<file path="config.mk">
export PLATFORM = asap7
export DESIGN_NAME = seg_scan
export DESIGN_NICKNAME = d
export VERILOG_FILES = /design/src/rtl/seg_scan.sv
export SDC_FILE = /design/constraint.sdc
export NUM_CORES = 1
export LEC_CHECK = 0
export ABC_AREA = 1
export BUFFER_PORTS_ARGS = -buffer_cell BUFx2_ASAP7_75t_R
export CAP_MARGIN = 20
export CORE_MARGIN = 2.5
export CORE_UTILIZATION = 35
export CORNER = BC
export CTS_BUF_LIST = BUFx8_ASAP7_75t_R BUFx16f_ASAP7_75t_R
export CTS_CLUSTER_DIAMETER = 20
export CTS_CLUSTER_SIZE = 10
export DETAILED_ROUTE_END_ITERATION = 16
export SLEW_MARGIN = 20
export SYNTH_ARGS = -nofsm -noshare
export SYNTH_HDL_FRONTEND = slang
export SYNTH_SLANG_ARGS = --single-unit
</file>
<file path="constraint.sdc">
# times in ps, capacitances in fF
create_clock -name clk -period 408 [get_ports clk]
set_input_delay 81.6 -clock clk [delete_from_list [all_inputs] [get_ports clk]]
set_output_delay 81.6 -clock clk [all_outputs]
set_load 0.5 [all_outputs]
</file>
<file path="src/rtl/seg_scan.sv">
// seg_scan: 5-digit multiplexed seven-segment scanner with per-frame latching and flash.
// Optional anti-ghosting dead time per digit is enabled by defining SEG_BLANK_EN.
module seg_scan #(
    parameter int DIGIT_DIV  = 4000,
    parameter int FLASH_HALF = 250,
    parameter int BLANK_CYC  = 2
) (
    input  logic        clk,
    input  logic        reset,
    input  logic [39:0] data_in,
    input  logic [2:0]  mode_in,
    output logic [4:0]  digit_sel,
    output logic [7:0]  seg_out,
    output logic [2:0]  flash_cnt
);

    localparam int DW = $clog2(DIGIT_DIV);
    localparam int FW = (FLASH_HALF > 1) ? $clog2(FLASH_HALF) : 1;

    localparam logic [DW-1:0] DIV_LAST   = DW'(DIGIT_DIV - 1);
    localparam logic [DW-1:0] BLANK_LEN  = DW'(BLANK_CYC);
    localparam logic [FW-1:0] HALF_LAST  = FW'(FLASH_HALF - 1);
    localparam logic [2:0]    LAST_DIG   = 3'd4;
    localparam logic [2:0]    FC_MAX     = 3'd7;

`ifdef SEG_BLANK_EN
    localparam bit BLANK_EN = 1'b1;
`else
    localparam bit BLANK_EN = 1'b0;
`endif

    typedef enum logic [1:0] {
        MODE_CONST = 2'd0,
        MODE_FLASH = 2'd1,
        MODE_BLANK = 2'd2
    } mode_t;

    typedef enum logic {
        PH_ON  = 1'b0,
        PH_OFF = 1'b1
    } phase_t;

    // Unlisted mode codes fall back to a steady display.
    function automatic mode_t decode_mode(input logic [2:0] m);
        mode_t r;
        case (m)
            3'd1:    r = MODE_FLASH;
            3'd2:    r = MODE_BLANK;
            default: r = MODE_CONST;
        endcase
        return r;
    endfunction

    // Scan state
    logic          started;
    logic [DW-1:0] div_cnt;
    logic [2:0]    dig;

    // Frame-latched display content
    logic [39:0]   frame_data;
    mode_t         frame_mode;

    // Flash engine state
    logic [FW-1:0] frame_cnt;
    phase_t        phase;

    // Next-state values
    logic          div_wrap;
    logic          frame_start;
    logic [DW-1:0] div_nxt;
    logic [2:0]    dig_nxt;
    logic [39:0]   data_nxt;
    mode_t         mode_nxt;
    logic [FW-1:0] cnt_nxt;
    phase_t        phase_nxt;
    logic [2:0]    fc_nxt;
    logic [7:0]    byte_nxt;
    logic          dark;
    logic          dead;
    logic [4:0]    sel_nxt;
    logic [7:0]    seg_nxt;

    // Divider and digit index; the first edge out of reset opens a frame.
    always_comb begin
        div_wrap    = (div_cnt == DIV_LAST);
        div_nxt     = div_cnt;
        dig_nxt     = dig;
        frame_start = 1'b0;
        if (!started) begin
            div_nxt     = '0;
            dig_nxt     = '0;
            frame_start = 1'b1;
        end else if (div_wrap) begin
            div_nxt = '0;
            if (dig == LAST_DIG) begin
                dig_nxt     = '0;
                frame_start = 1'b1;
            end else begin
                dig_nxt = dig + 3'd1;
            end
        end else begin
            div_nxt = div_cnt + 1'b1;
        end
    end

    // Latch content at frame start and advance the flash sequence.
    always_comb begin
        data_nxt  = frame_data;
        mode_nxt  = frame_mode;
        cnt_nxt   = frame_cnt;
        phase_nxt = phase;
        fc_nxt    = flash_cnt;
        if (frame_start) begin
            data_nxt = data_in;
            mode_nxt = decode_mode(mode_in);
            if (mode_nxt != MODE_FLASH || frame_mode != MODE_FLASH) begin
                // Entering or outside flash: sequence restarts lit.
                cnt_nxt   = '0;
                phase_nxt = PH_ON;
                fc_nxt    = '0;
            end else if (frame_cnt == HALF_LAST) begin
                cnt_nxt   = '0;
                phase_nxt = (phase == PH_ON) ? PH_OFF : PH_ON;
                if (phase == PH_OFF && flash_cnt != FC_MAX) begin
                    fc_nxt = flash_cnt + 3'd1;
                end
            end else begin
                cnt_nxt = frame_cnt + 1'b1;
            end
        end
    end

    // Pick the byte for the digit about to be driven and gate it.
    always_comb begin
        unique case (dig_nxt)
            3'd0:    byte_nxt = data_nxt[39:32];
            3'd1:    byte_nxt = data_nxt[31:24];
            3'd2:    byte_nxt = data_nxt[23:16];
            3'd3:    byte_nxt = data_nxt[15:8];
            default: byte_nxt = data_nxt[7:0];
        endcase
        dark = (mode_nxt == MODE_BLANK) ||
               (mode_nxt == MODE_FLASH && phase_nxt == PH_OFF);
        dead = BLANK_EN && (div_nxt < BLANK_LEN);
        sel_nxt = 5'b00001 << dig_nxt;
        seg_nxt = dark ? 8'h00 : byte_nxt;
        if (dead) begin
            sel_nxt = 5'b00000;
            seg_nxt = 8'h00;
        end
    end

    // Scan counters.
    always_ff @(posedge clk or posedge reset) begin
        if (reset) begin
            started <= 1'b0;
            div_cnt <= '0;
            dig     <= '0;
        end else begin
            started <= 1'b1;
            div_cnt <= div_nxt;
            dig     <= dig_nxt;
        end
    end

    // Frame-latched content and flash engine.
    always_ff @(posedge clk or posedge reset) begin
        if (reset) begin
            frame_data <= '0;
            frame_mode <= MODE_CONST;
            frame_cnt  <= '0;
            phase      <= PH_ON;
            flash_cnt  <= '0;
        end else begin
            frame_data <= data_nxt;
            frame_mode <= mode_nxt;
            frame_cnt  <= cnt_nxt;
            phase      <= phase_nxt;
            flash_cnt  <= fc_nxt;
        end
    end

    // Registered pin drive.
    always_ff @(posedge clk or posedge reset) begin
        if (reset) begin
            digit_sel <= '0;
            seg_out   <= '0;
        end else begin
            digit_sel <= sel_nxt;
            seg_out   <= seg_nxt;
        end
    end

endmodule

</file>
# ---- Word-level counts from Yosys, hierarchy flattened
# Cells that the tools add are included.
# Widths: inputs -> output; s select.
dict set report totals {
  word_cells 59
  regBits 83
  output_inout_bits 16
}
dict set report classes {
  reduce_logical 8
  n_eq_ne 13
  shift 1
  n_mux 23
  addsub 4
}
# operator n
set ops {}
lappend ops {{$mux 40} 1}
lappend ops {{$pmux 8 s4} 1}
lappend ops {{$mux 12} 2}
lappend ops {{$mux 8} 3}
lappend ops {{$mux 3} 6}
lappend ops {{$add 12x1->12 const B} 1}
lappend ops {{$eq 12x12->1 const B} 1}
lappend ops {{$eq 3x2->1 const B} 3}
lappend ops {{$add 8x1->8 const B} 1}
lappend ops {{$eq 8x8->1 const B} 1}
lappend ops {{$mux 1} 7}
lappend ops {{$add 3x1->3 const B} 2}
lappend ops {{$eq 3x1->1 const B} 2}
lappend ops {{$shl 1x3->5 const A} 1}
lappend ops {{$mux 2} 2}
lappend ops {{$ne 2x1->1 const B} 2}
lappend ops {{$pmux 2 s2} 1}
lappend ops {{$reduce_bool 2->1} 2}
lappend ops {{$eq 3x3->1 const B} 1}
lappend ops {{$logic_not 3->1} 1}
lappend ops {{$ne 3x3->1 const B} 1}
lappend ops {{$reduce_and 3->1} 1}
lappend ops {{$eq 2x1->1 const B} 1}
lappend ops {{$eq 2x2->1 const B} 1}
lappend ops {{2 further kinds} 4}

# ---- Depth between registers and ports, before layout
# Gate-level depths: netlist (run 1).
dict set report logic_depth {
  ltp_word 12
  depth_mapped 12
  depth_no_buf 12
}

# ---- Worst setup path after synthesis (run 1)
# OpenSTA, ideal clock, no wires.
dict set report synth_path {
  path_type {register -> register}
  from {register div_cnt[7]}
  to {register seg_out[0]}
  t_arrival_ps 227.1
  path_buffers 1
  path_stages_with_launch 10
  synth_period_minus_slack_ps 242.7
  path_slack_ps 165.3
  path_cell_list {DFFASRHQNx1 > NOR2x1 > NAND2x1 > NOR2x1 > NAND3x2 > NAND2x2 > BUFx2 > AOI21x1 > OAI21x1 > AOI21x1}
}
dict set report synth_via {
  elab_chain_cells 8
}
# element line_no
set synth_rtl {}
lappend synth_rtl {{start: declaration} 56} ;# logic [DW-1:0] div_cnt;
lappend synth_rtl {{start signal: assignment} 161} ;# div_cnt <= div_nxt;
lappend synth_rtl {{$eq 12x12->1 (*)} 85} ;# div_wrap = (div_cnt == DIV_LAST);
lappend synth_rtl {{$mux 1} 93} ;# end else if (div_wrap) begin
lappend synth_rtl {{$mux 1} 89} ;# if (!started) begin
lappend synth_rtl {{$mux 2} 113} ;# if (frame_start) begin
lappend synth_rtl {{$eq 2x1->1} 143} ;# (mode_nxt == MODE_FLASH && phase_nxt == PH_OFF);
lappend synth_rtl {{$logic_and 1x1->1} 143}
lappend synth_rtl {{$logic_or 1x1->1} 142} ;# dark = (mode_nxt == MODE_BLANK) ||
lappend synth_rtl {{$mux 8 (*)} 146} ;# seg_nxt = dark ? 8'h00 : byte_nxt;
lappend synth_rtl {{via seg_nxt[0]} 81} ;# logic [7:0] seg_nxt;
lappend synth_rtl {{end signal: assignment} 190} ;# seg_out <= seg_nxt;
lappend synth_rtl {{end: declaration} 13} ;# output logic [7:0] seg_out,
# The timed path passes the listed nets; every way through them passes the cells marked *.
# A chain may end at the register's enable or synchronous reset.

# ---- Worst setup path in the final report (run 1)
dict set report layout_path {
  from {register started}
  to {register seg_out[0]}
}
dict set report layout_via {
  elab_chain_cells 6
}
# element line_no
set layout_rtl {}
lappend layout_rtl {{start: declaration} 55} ;# logic started;
lappend layout_rtl {{start signal: assignment} 156} ;# started <= 1'b0;
lappend layout_rtl {{start signal: assignment} 160} ;# started <= 1'b1;
lappend layout_rtl {{$mux 1 (*)} 89}
lappend layout_rtl {{$mux 2 (*)} 113}
lappend layout_rtl {{via mode_nxt[0]} 73} ;# mode_t mode_nxt;
lappend layout_rtl {{$eq 2x1->1} 143}
lappend layout_rtl {{$logic_and 1x1->1} 143}
lappend layout_rtl {{$logic_or 1x1->1 (*)} 142}
lappend layout_rtl {{$mux 8 (*)} 146}
lappend layout_rtl {{via seg_nxt[0]} 81}
# Marks and branches as above.

==> results of run 1 <==
## worst min path at each step
stage	cells past startpoint	start	slack, ps	end
after global placement	1	flash_cnt[2]$_DFFE_PP0P_	39	flash_cnt[2]$_DFFE_PP0P_
after floorplan	1	flash_cnt[2]$_DFFE_PP0P_	38	flash_cnt[2]$_DFFE_PP0P_
after detailed placement	1	flash_cnt[2]$_DFFE_PP0P_	41	flash_cnt[2]$_DFFE_PP0P_
after global routing	1	flash_cnt[2]$_DFFE_PP0P_	42	flash_cnt[2]$_DFFE_PP0P_
final	1	flash_cnt[2]$_DFFE_PP0P_	41	flash_cnt[2]$_DFFE_PP0P_
after CTS	1	flash_cnt[2]$_DFFE_PP0P_	41	flash_cnt[2]$_DFFE_PP0P_
## kinds of logic (layout without fill, tap and decap cells)
kind of cell	count (synthesis)	in the layout
buf+inv	95	159
simple gates	180	180
flops	83	83
other cells	1	84
compound gates	113	113
xor+xnor	4	4
## stage by stage
step | setup slack (ps) | utilization [%]
floorplan | 165.3 | -
global placement | 102.4 | 41.48
detailed placement | 94.10 | 41.48
CTS | 91.68 | 42.69
global route | 77.31 | 42.82
finish | 92.25 | 42.82
## Yosys cell counts, types with 4 or more instances
| cell | instances | area (sq um) |
|---|---|---|
| AO21x1_ASAP7_75t_R | 29 | 2.537 |
| AOI21x1_ASAP7_75t_R | 50 | 5.832 |
| NOR2x1_ASAP7_75t_R | 77 | 6.736 |
| NAND3x1_ASAP7_75t_R | 17 | 2.726 |
| INVx1_ASAP7_75t_R | 73 | 3.193 |
| AND3x1_ASAP7_75t_R | 16 | 1.400 |
| NAND2x2_ASAP7_75t_R | 6 | 0.8748 |
| BUFx2_ASAP7_75t_R | 12 | 0.8748 |
| OAI21x1_ASAP7_75t_R | 18 | 2.100 |
| DFFASRHQNx1_ASAP7_75t_R | 83 | 31.46 |
| NOR3x1_ASAP7_75t_R | 5 | 0.8019 |
| AOI22x1_ASAP7_75t_R | 8 | 1.166 |
| INVx2_ASAP7_75t_R | 4 | 0.2333 |
| NAND2x1_ASAP7_75t_R | 37 | 3.237 |
| OA21x2_ASAP7_75t_R | 6 | 0.6124 |
| AND2x2_ASAP7_75t_R | 8 | 0.6998 |
## layer usage
layer,vias to the layer above,share of wire [%],global-route usage [%],wire [microns]
M1,1714,-,-,-
M2,2536,44,11.60,592
M3,213,42,7.587,570
M4,37,9.6,1.939,130
M5,0,4.1,1.979,56
M6,0,0,0,0
M7,-,0,0,0
## cells in the final DEF, fill, tap and decap left out, types with 2 or more instances in the layout
master / n
XOR2x2_ASAP7_75t_R: 2
AND3x1_ASAP7_75t_R: 16
NOR2x1_ASAP7_75t_R: 77
TIEHIx1_ASAP7_75t_R: 84
NAND2x2_ASAP7_75t_R: 6
BUFx3_ASAP7_75t_R: 3
XNOR2x2_ASAP7_75t_R: 2
OAI21x1_ASAP7_75t_R: 18
INVx2_ASAP7_75t_R: 6
BUFx2_ASAP7_75t_R: 60
AOI22x1_ASAP7_75t_R: 8
OA21x2_ASAP7_75t_R: 6
OR4x1_ASAP7_75t_R: 2
OR2x2_ASAP7_75t_R: 2
INVx1_ASAP7_75t_R: 74
NAND2x1_ASAP7_75t_R: 37
OR5x1_ASAP7_75t_R: 3
NOR2x2_ASAP7_75t_R: 3
AND2x2_ASAP7_75t_R: 8
INVx5_ASAP7_75t_R: 2
AOI21x1_ASAP7_75t_R: 50
OA211x2_ASAP7_75t_R: 2
DFFASRHQNx1_ASAP7_75t_R: 83
NOR3x1_ASAP7_75t_R: 5
NAND3x1_ASAP7_75t_R: 17
BUFx8_ASAP7_75t_R: 11
AO21x1_ASAP7_75t_R: 29
## sequential cells by signal, indices dropped and copies added (netlist names)
signal and cells:
started 1, phase 1, frame_mode 2, seg_out 8, frame_cnt 8, div_cnt 12
flash_cnt 3, dig 3, digit_sel 5, frame_data 40
## worst max-delay path, stage by stage, from the launching register on
cell                     delay, ps
DFFASRHQNx1_ASAP7_75t_R         61
INVx2_ASAP7_75t_R               53
OAI21x1_ASAP7_75t_R             28
NAND2x2_ASAP7_75t_R             37
NOR2x1_ASAP7_75t_R              17
AOI21x1_ASAP7_75t_R             17
INVx1_ASAP7_75t_R               10
NAND2x1_ASAP7_75t_R             10
OAI21x1_ASAP7_75t_R             30
AOI21x1_ASAP7_75t_R             17
## power groups by stage
stage          Sequential (mW)  Clock [mW]  Combinational (mW)
2_1_floorplan            0.261           0              0.0891
3_3_place_gp             0.261           0               0.113
3_5_place_dp             0.262           0               0.114
4_1_cts                  0.257       0.244               0.114
5_1_grt                  0.258       0.253               0.121
6_report                 0.257       0.240               0.113
## area by class of cell
type                    instances  area share [%]
flip-flops and latches         83           39.22
clock inverters                 5          0.4362
inverters                      78           4.380
multi-input cells             297           39.09
tie cells                      84           4.580
repair buffers                 65           6.252
clock buffers                  11           2.399
well taps                     100           3.635
==> summary.md, run 1 <==
| Metric | Value |
|---|---|
| Run status | `finished clean` |
| Register share of total power | `42.1%` |
| Vias after detailed routing | `4500` |
| Insertion delay to the later sink of the worst-skew pair | `41 ps` |
| Least-Margin Pin Slew | `157.3 ps` |
| Path type of the worst min-delay path | `register to register` |
| Hold violation count in the final report | `0` |
| Die span in y | `18.92 microns` |
| Antenna violation net count after detailed routing | `0` |
| Distinct cells, synth | `31` |
| Crit. Startpoint | `started$_DFF_PP0_` |
| Register area | `31.46 sq um` |
| TritonCTS buffer count | `9` |
| Gpl congestion | `0.5562` |
| Number of warning messages in the yosys log | `1` |
| Die X | `18.92 microns` |
| Number of clock sinks | `83` |
| Sum Neg Setup Slack | `0 ps` |
| Internal Pwr Total | `0.4139 mW` |
| Adder-Cell Fraction of Synth Area | `0%` |
| Peak supply drop | `2.172 mV` |
| Share of power burned in the clock network | `39.3%` |
| Worst setup EP type | `register` |
| Average size of a mapped cell | `0.1424 sq um` |
| Die outline area | `357.9 sq um` |
| Root Driver | `BUFx8_ASAP7_75t_R` |
| Wire length per cell | `1.867 microns` |
| Layout Skew | `2.317 ps` |
| Maximum clock frequency | `3.167 GHz` |
| Worst reg-to-reg path cell count | `9` |
| Placeable core area | `187.4 sq um` |
| Vias per cell | `6.224` |
| Row cnt | `50` |
| Share of flip-flops with an asynchronous set or reset after synthesis | `100.0%` |
| RR Endpoint | `seg_out[0]$_DFF_PP0_` |
| Non-filler instance count after layout | `723` |
| Minimum clock period after layout | `315.7 ps` |
| Simple-gate area share of the yosys netlist | `26.90%` |
| Cell count after synthesis | `476` |
| Category of the worst setup path launch point | `register` |
| Total placed cells including tap cells | `706` |
| Largest fanout of any net on the critical path | `25` |
| Power per Cell Area | `7597 nW/um^2` |
| Power after layout | `0.6094 mW` |
| Proportion of total power due to net switching | `32.07%` |
| NumNets Final | `663` |
| Maximum capacitance violations | `0` |
| Mapped Area | `67.80 sq um` |
| Net switching power | `0.1954 mW` |
| Quantity of I/O buffers inserted on ports | `60` |
| Critical path endpoint | `seg_out[0]$_DFF_PP0_` |
| Fill cells | `940` |
| H-tree lvl count | `3` |
| Unrepaired setup endpoints after global routing | `false` |
| Global-route usage over all layers | `4.661%` |
| Largest net degree at the start of global routing | `48` |
| Synth Flop Type | `DFFASRHQNx1_ASAP7_75t_R` |
| Number of global-route vias before repair | `4025` |
| Crit Reg-Reg Startpoint | `started$_DFF_PP0_` |
| CP Data Arrival Time | `342 ps` |
| Global-route wire length before repair | `2156 microns` |
| Hold slack final | `40.54 ps` |
| Detailed Route Iter0 Violations | `117` |
| Max Root-Sink Buffers | `2` |
| Instance area after placement | `77.71 sq um` |
| Synthesis-to-finish area growth | `18.32%` |
| Final cycle utilization of the critical path | `77.39%` |
| Drc violations | `0` |
| Total non-filler cell area in the finished layout | `80.22 sq um` |
| Final WL | `1350 microns` |
| Remaining global-route overflow | `0` |
| Count of final setup violators | `0` |
| Worst endpoint required time | `434 ps` |
| Clock tree from TritonCTS | `done` |
| Max Transition Viols Final | `0` |
| Yosys reg bits | `83` |
| Antenna diode instance count | `0` |
| Compound-cell area share of the yosys netlist | `18.41%` |
| Flop-to-flop setup slack | `92 ps` |
| Hold Buf Count CTS | `0` |
| Boundary pin count | `61` |
| Relative max-transition margin | `50.85%` |
| Part of the total power dissipated in combinational logic | `18.6%` |
| Leakage dissipation | `35.52 nW` |
| Post-synthesis share of cell area spent on xor and xnor gates | `0.9462%` |
| Layout cell share with drive strength beyond 1 | `18.94%` |
| Portion of the post-synthesis area used by sequential elements | `46.41%` |
| CTS clock-pin slew for the worst setup and hold paths | `13 ps` |
| Detailed-routing iteration count for the pre-antenna-repair pass | `4` |
| Crit Path Class | `register to register` |
| Initial standard-cell utilization of the core | `36.19%` |
| Detailed placement HPWL | `1052 microns` |
| Dominant combinational cell family by area after synthesis | `simple AND/OR/NAND/NOR gates` |
| Buffers inserted during post-CTS setup optimization | `0` |
| Area used by multi-input combinational logic | `31.36 sq um` |
| Number of gates resized after cts | `0` |
Note: power is estimated with default switching activity, not from simulation.
==> inputs of run 2 (changes only) <==
- clock period: 408 -> 262 ps (I/O delays scaled with it)
==> summary.md, run 2 (same netlist as run 1, synthesis figures left out) <==
| Metric | Value |
|---|---|
| Max Root-Sink Buffers | `2` |
| RR Endpoint | `seg_out[5]$_DFF_PP0_` |
| Die outline area | `357.9 sq um` |
| NumNets Final | `677` |
| Boundary pin count | `61` |
| Category of the worst setup path launch point | `register` |
| Unrepaired setup endpoints after global routing | `false` |
| Vias after detailed routing | `4510` |
| Critical-path cell with the highest stage delay | `DFFASRHQNx1_ASAP7_75t_R` |
| Row cnt | `50` |
| Worst reg-to-reg path cell count | `11` |
| Length of routed M4 wiring | `134 microns` |
| Insertion delay to the later sink of the worst-skew pair | `42 ps` |
| Critical path endpoint | `seg_out[5]$_DFF_PP0_` |
| Run status | `finished clean` |
| Global-route wire length before repair | `2207 microns` |
| Worst endpoint required time | `289 ps` |
| Number of clock sinks | `83` |
| Total placed cells including tap cells | `719` |
| Maximum capacitance violations | `0` |
| Longest individual stage delay on the worst path | `54 ps` |
| Quantity of I/O buffers inserted on ports | `60` |
| Total non-filler cell area in the finished layout | `81.27 sq um` |
| CP Data Arrival Time | `277 ps` |
| Gpl congestion | `0.5433` |
| Global-route usage over all layers | `4.815%` |
| Synthesis-to-finish area growth | `19.87%` |
| Relative max-transition margin | `66.39%` |
| Peak supply drop | `3.634 mV` |
| Largest net degree at the start of global routing | `68` |
| Crit. Startpoint | `div_cnt[7]$_DFF_PP0_` |
| Die span in y | `18.92 microns` |
| Routed wire length on M3 | `614 microns` |
| Crit Path Class | `register to register` |
| TritonCTS buffer count | `9` |
| Path type of the worst min-delay path | `primary input to asynchronous set/reset pin` |
| Root Driver | `BUFx8_ASAP7_75t_R` |
| Hold Buf Count CTS | `0` |
| Detailed-routing iteration count for the pre-antenna-repair pass | `3` |
| Max Transition Viols Final | `0` |
| Drc violations | `0` |
| Wire length on M2 | `603 microns` |
| Least-Margin Pin Slew | `107.5 ps` |
| Placeable core area | `187.4 sq um` |
| Number of global-route vias before repair | `4139` |
| Final cycle utilization of the critical path | `95.53%` |
| Minimum clock period after layout | `250.3 ps` |
| Antenna violation net count after detailed routing | `0` |
| Most numerous cell on the critical path | `NOR2x1_ASAP7_75t_R` |
| Largest registers | `frame_data x40, div_cnt x12` |
| Instance area after placement | `78.91 sq um` |
| Non-filler instance count after layout | `737` |
| Hold violation count in the final report | `0` |
| Final WL | `1405 microns` |
| Largest register by flop count | `frame_data` |
| Clock tree from TritonCTS | `done` |
| Detailed Route Iter0 Violations | `144` |
| Leakage dissipation | `36.75 nW` |
| Fraction of the core area covered by cells at the end of the flow | `43.38%` |
| Crit Reg-Reg Startpoint | `div_cnt[7]$_DFF_PP0_` |
| Flop-to-flop setup slack | `12 ps` |
| Layout Skew | `2.972 ps` |
| Wire length per cell | `1.906 microns` |
| Antenna diode instance count | `0` |
| Power per Cell Area | `11450 nW/um^2` |
| Leading cell type in the layout, fill and taps excluded | `TIEHIx1_ASAP7_75t_R` |
| Cells traversed along the worst timing path | `NOR2x1 > NAND2x1 > NOR2x1 > NAND3x2 > BUFx4f > AOI21x1 > NOR2x1 > NAND3x1 > NAND2x1 > NOR2x1 > AOI21x1` |
| H-tree lvl count | `3` |
| Remaining global-route overflow | `0` |
| Initial standard-cell utilization of the core | `36.19%` |
| CTS clock-pin slew for the worst setup and hold paths | `13 ps` |
| Worst setup EP type | `register` |
| Count of final setup violators | `0` |
| Sum Neg Setup Slack | `0 ps` |
| Vias per cell | `6.119` |
| Layout cell share with drive strength beyond 1 | `20.88%` |
| Power after layout | `0.9304 mW` |
| Detailed placement HPWL | `1100 microns` |
| Largest fanout of any net on the critical path | `17` |
| Die X | `18.92 microns` |
| Maximum clock frequency | `3.996 GHz` |
| Most used cells in the layout excluding fill and tap cells | `TIEHIx1_ASAP7_75t_R, DFFASRHQNx1_ASAP7_75t_R, NOR2x1_ASAP7_75t_R` |
| Max reg flops | `40` |
[run 2: worst min-delay path by stage]
stage | from | to | slack, ps
3_5_place_dp | flash_cnt[2]$_DFFE_PP0P_ | flash_cnt[2]$_DFFE_PP0P_ | 40
3_3_place_gp | flash_cnt[2]$_DFFE_PP0P_ | flash_cnt[2]$_DFFE_PP0P_ | 39
2_1_floorplan | flash_cnt[2]$_DFFE_PP0P_ | flash_cnt[2]$_DFFE_PP0P_ | 38
5_1_grt | reset | frame_data[24]$_DFF_PP0_ | 22
4_1_cts | reset | frame_data[24]$_DFF_PP0_ | 21
6_report | reset | frame_data[24]$_DFF_PP0_ | 22
[run 2: final cells by class]
cell class / count / area [sq um]
clock buffer: 9 / 1.575
clock inverter: 7 / 0.5249
fill: 979 / 106.1
inverter: 78 / 3.514
multi-input combinational: 297 / 31.36
sequential: 83 / 31.46
tap: 100 / 2.916
tie: 84 / 3.674
timing repair buffer: 79 / 6.240
[run 2: routing by layer]
metal  up-vias  global-route usage [%]  part of all wire (%)
M7           -                       0                     0
M6           0                       0                     0
M5           0                   1.791                   3.8
M4          36                   2.004                   9.5
M3         211                   8.194                    44
M2        2521                   11.79                    43
M1        1742                       -                     -
[run 2: what timing repair did]
item,CTS,global route
gates resized for setup,0,1
setup buffers,0,2
endpoints found under the setup margin,0,4
[run 2: worst max-delay path: cells and delay by family, from the launching register on]
family	cells	cell delay, ps
AOI/OAI and AO/OA	2	24
buffers and inverters	1	25
DFF	1	54
and+or+nand+nor	8	123
[run 2: report_power, final]
group / switching, mW / internal [mW]
Combinational: 0.115 / 0.0662
Clock: 0.181 / 0.169
Sequential: 0.0159 / 0.383
[run 2: metrics by stage]
step	setup WS (ps)	hold slack [ps]
floorplan	19.28	38.19
finish	11.72	21.85
global placement	13.33	39.35
CTS	9.145	20.56
global route	0.1605	21.56
detailed placement	12.31	40.07
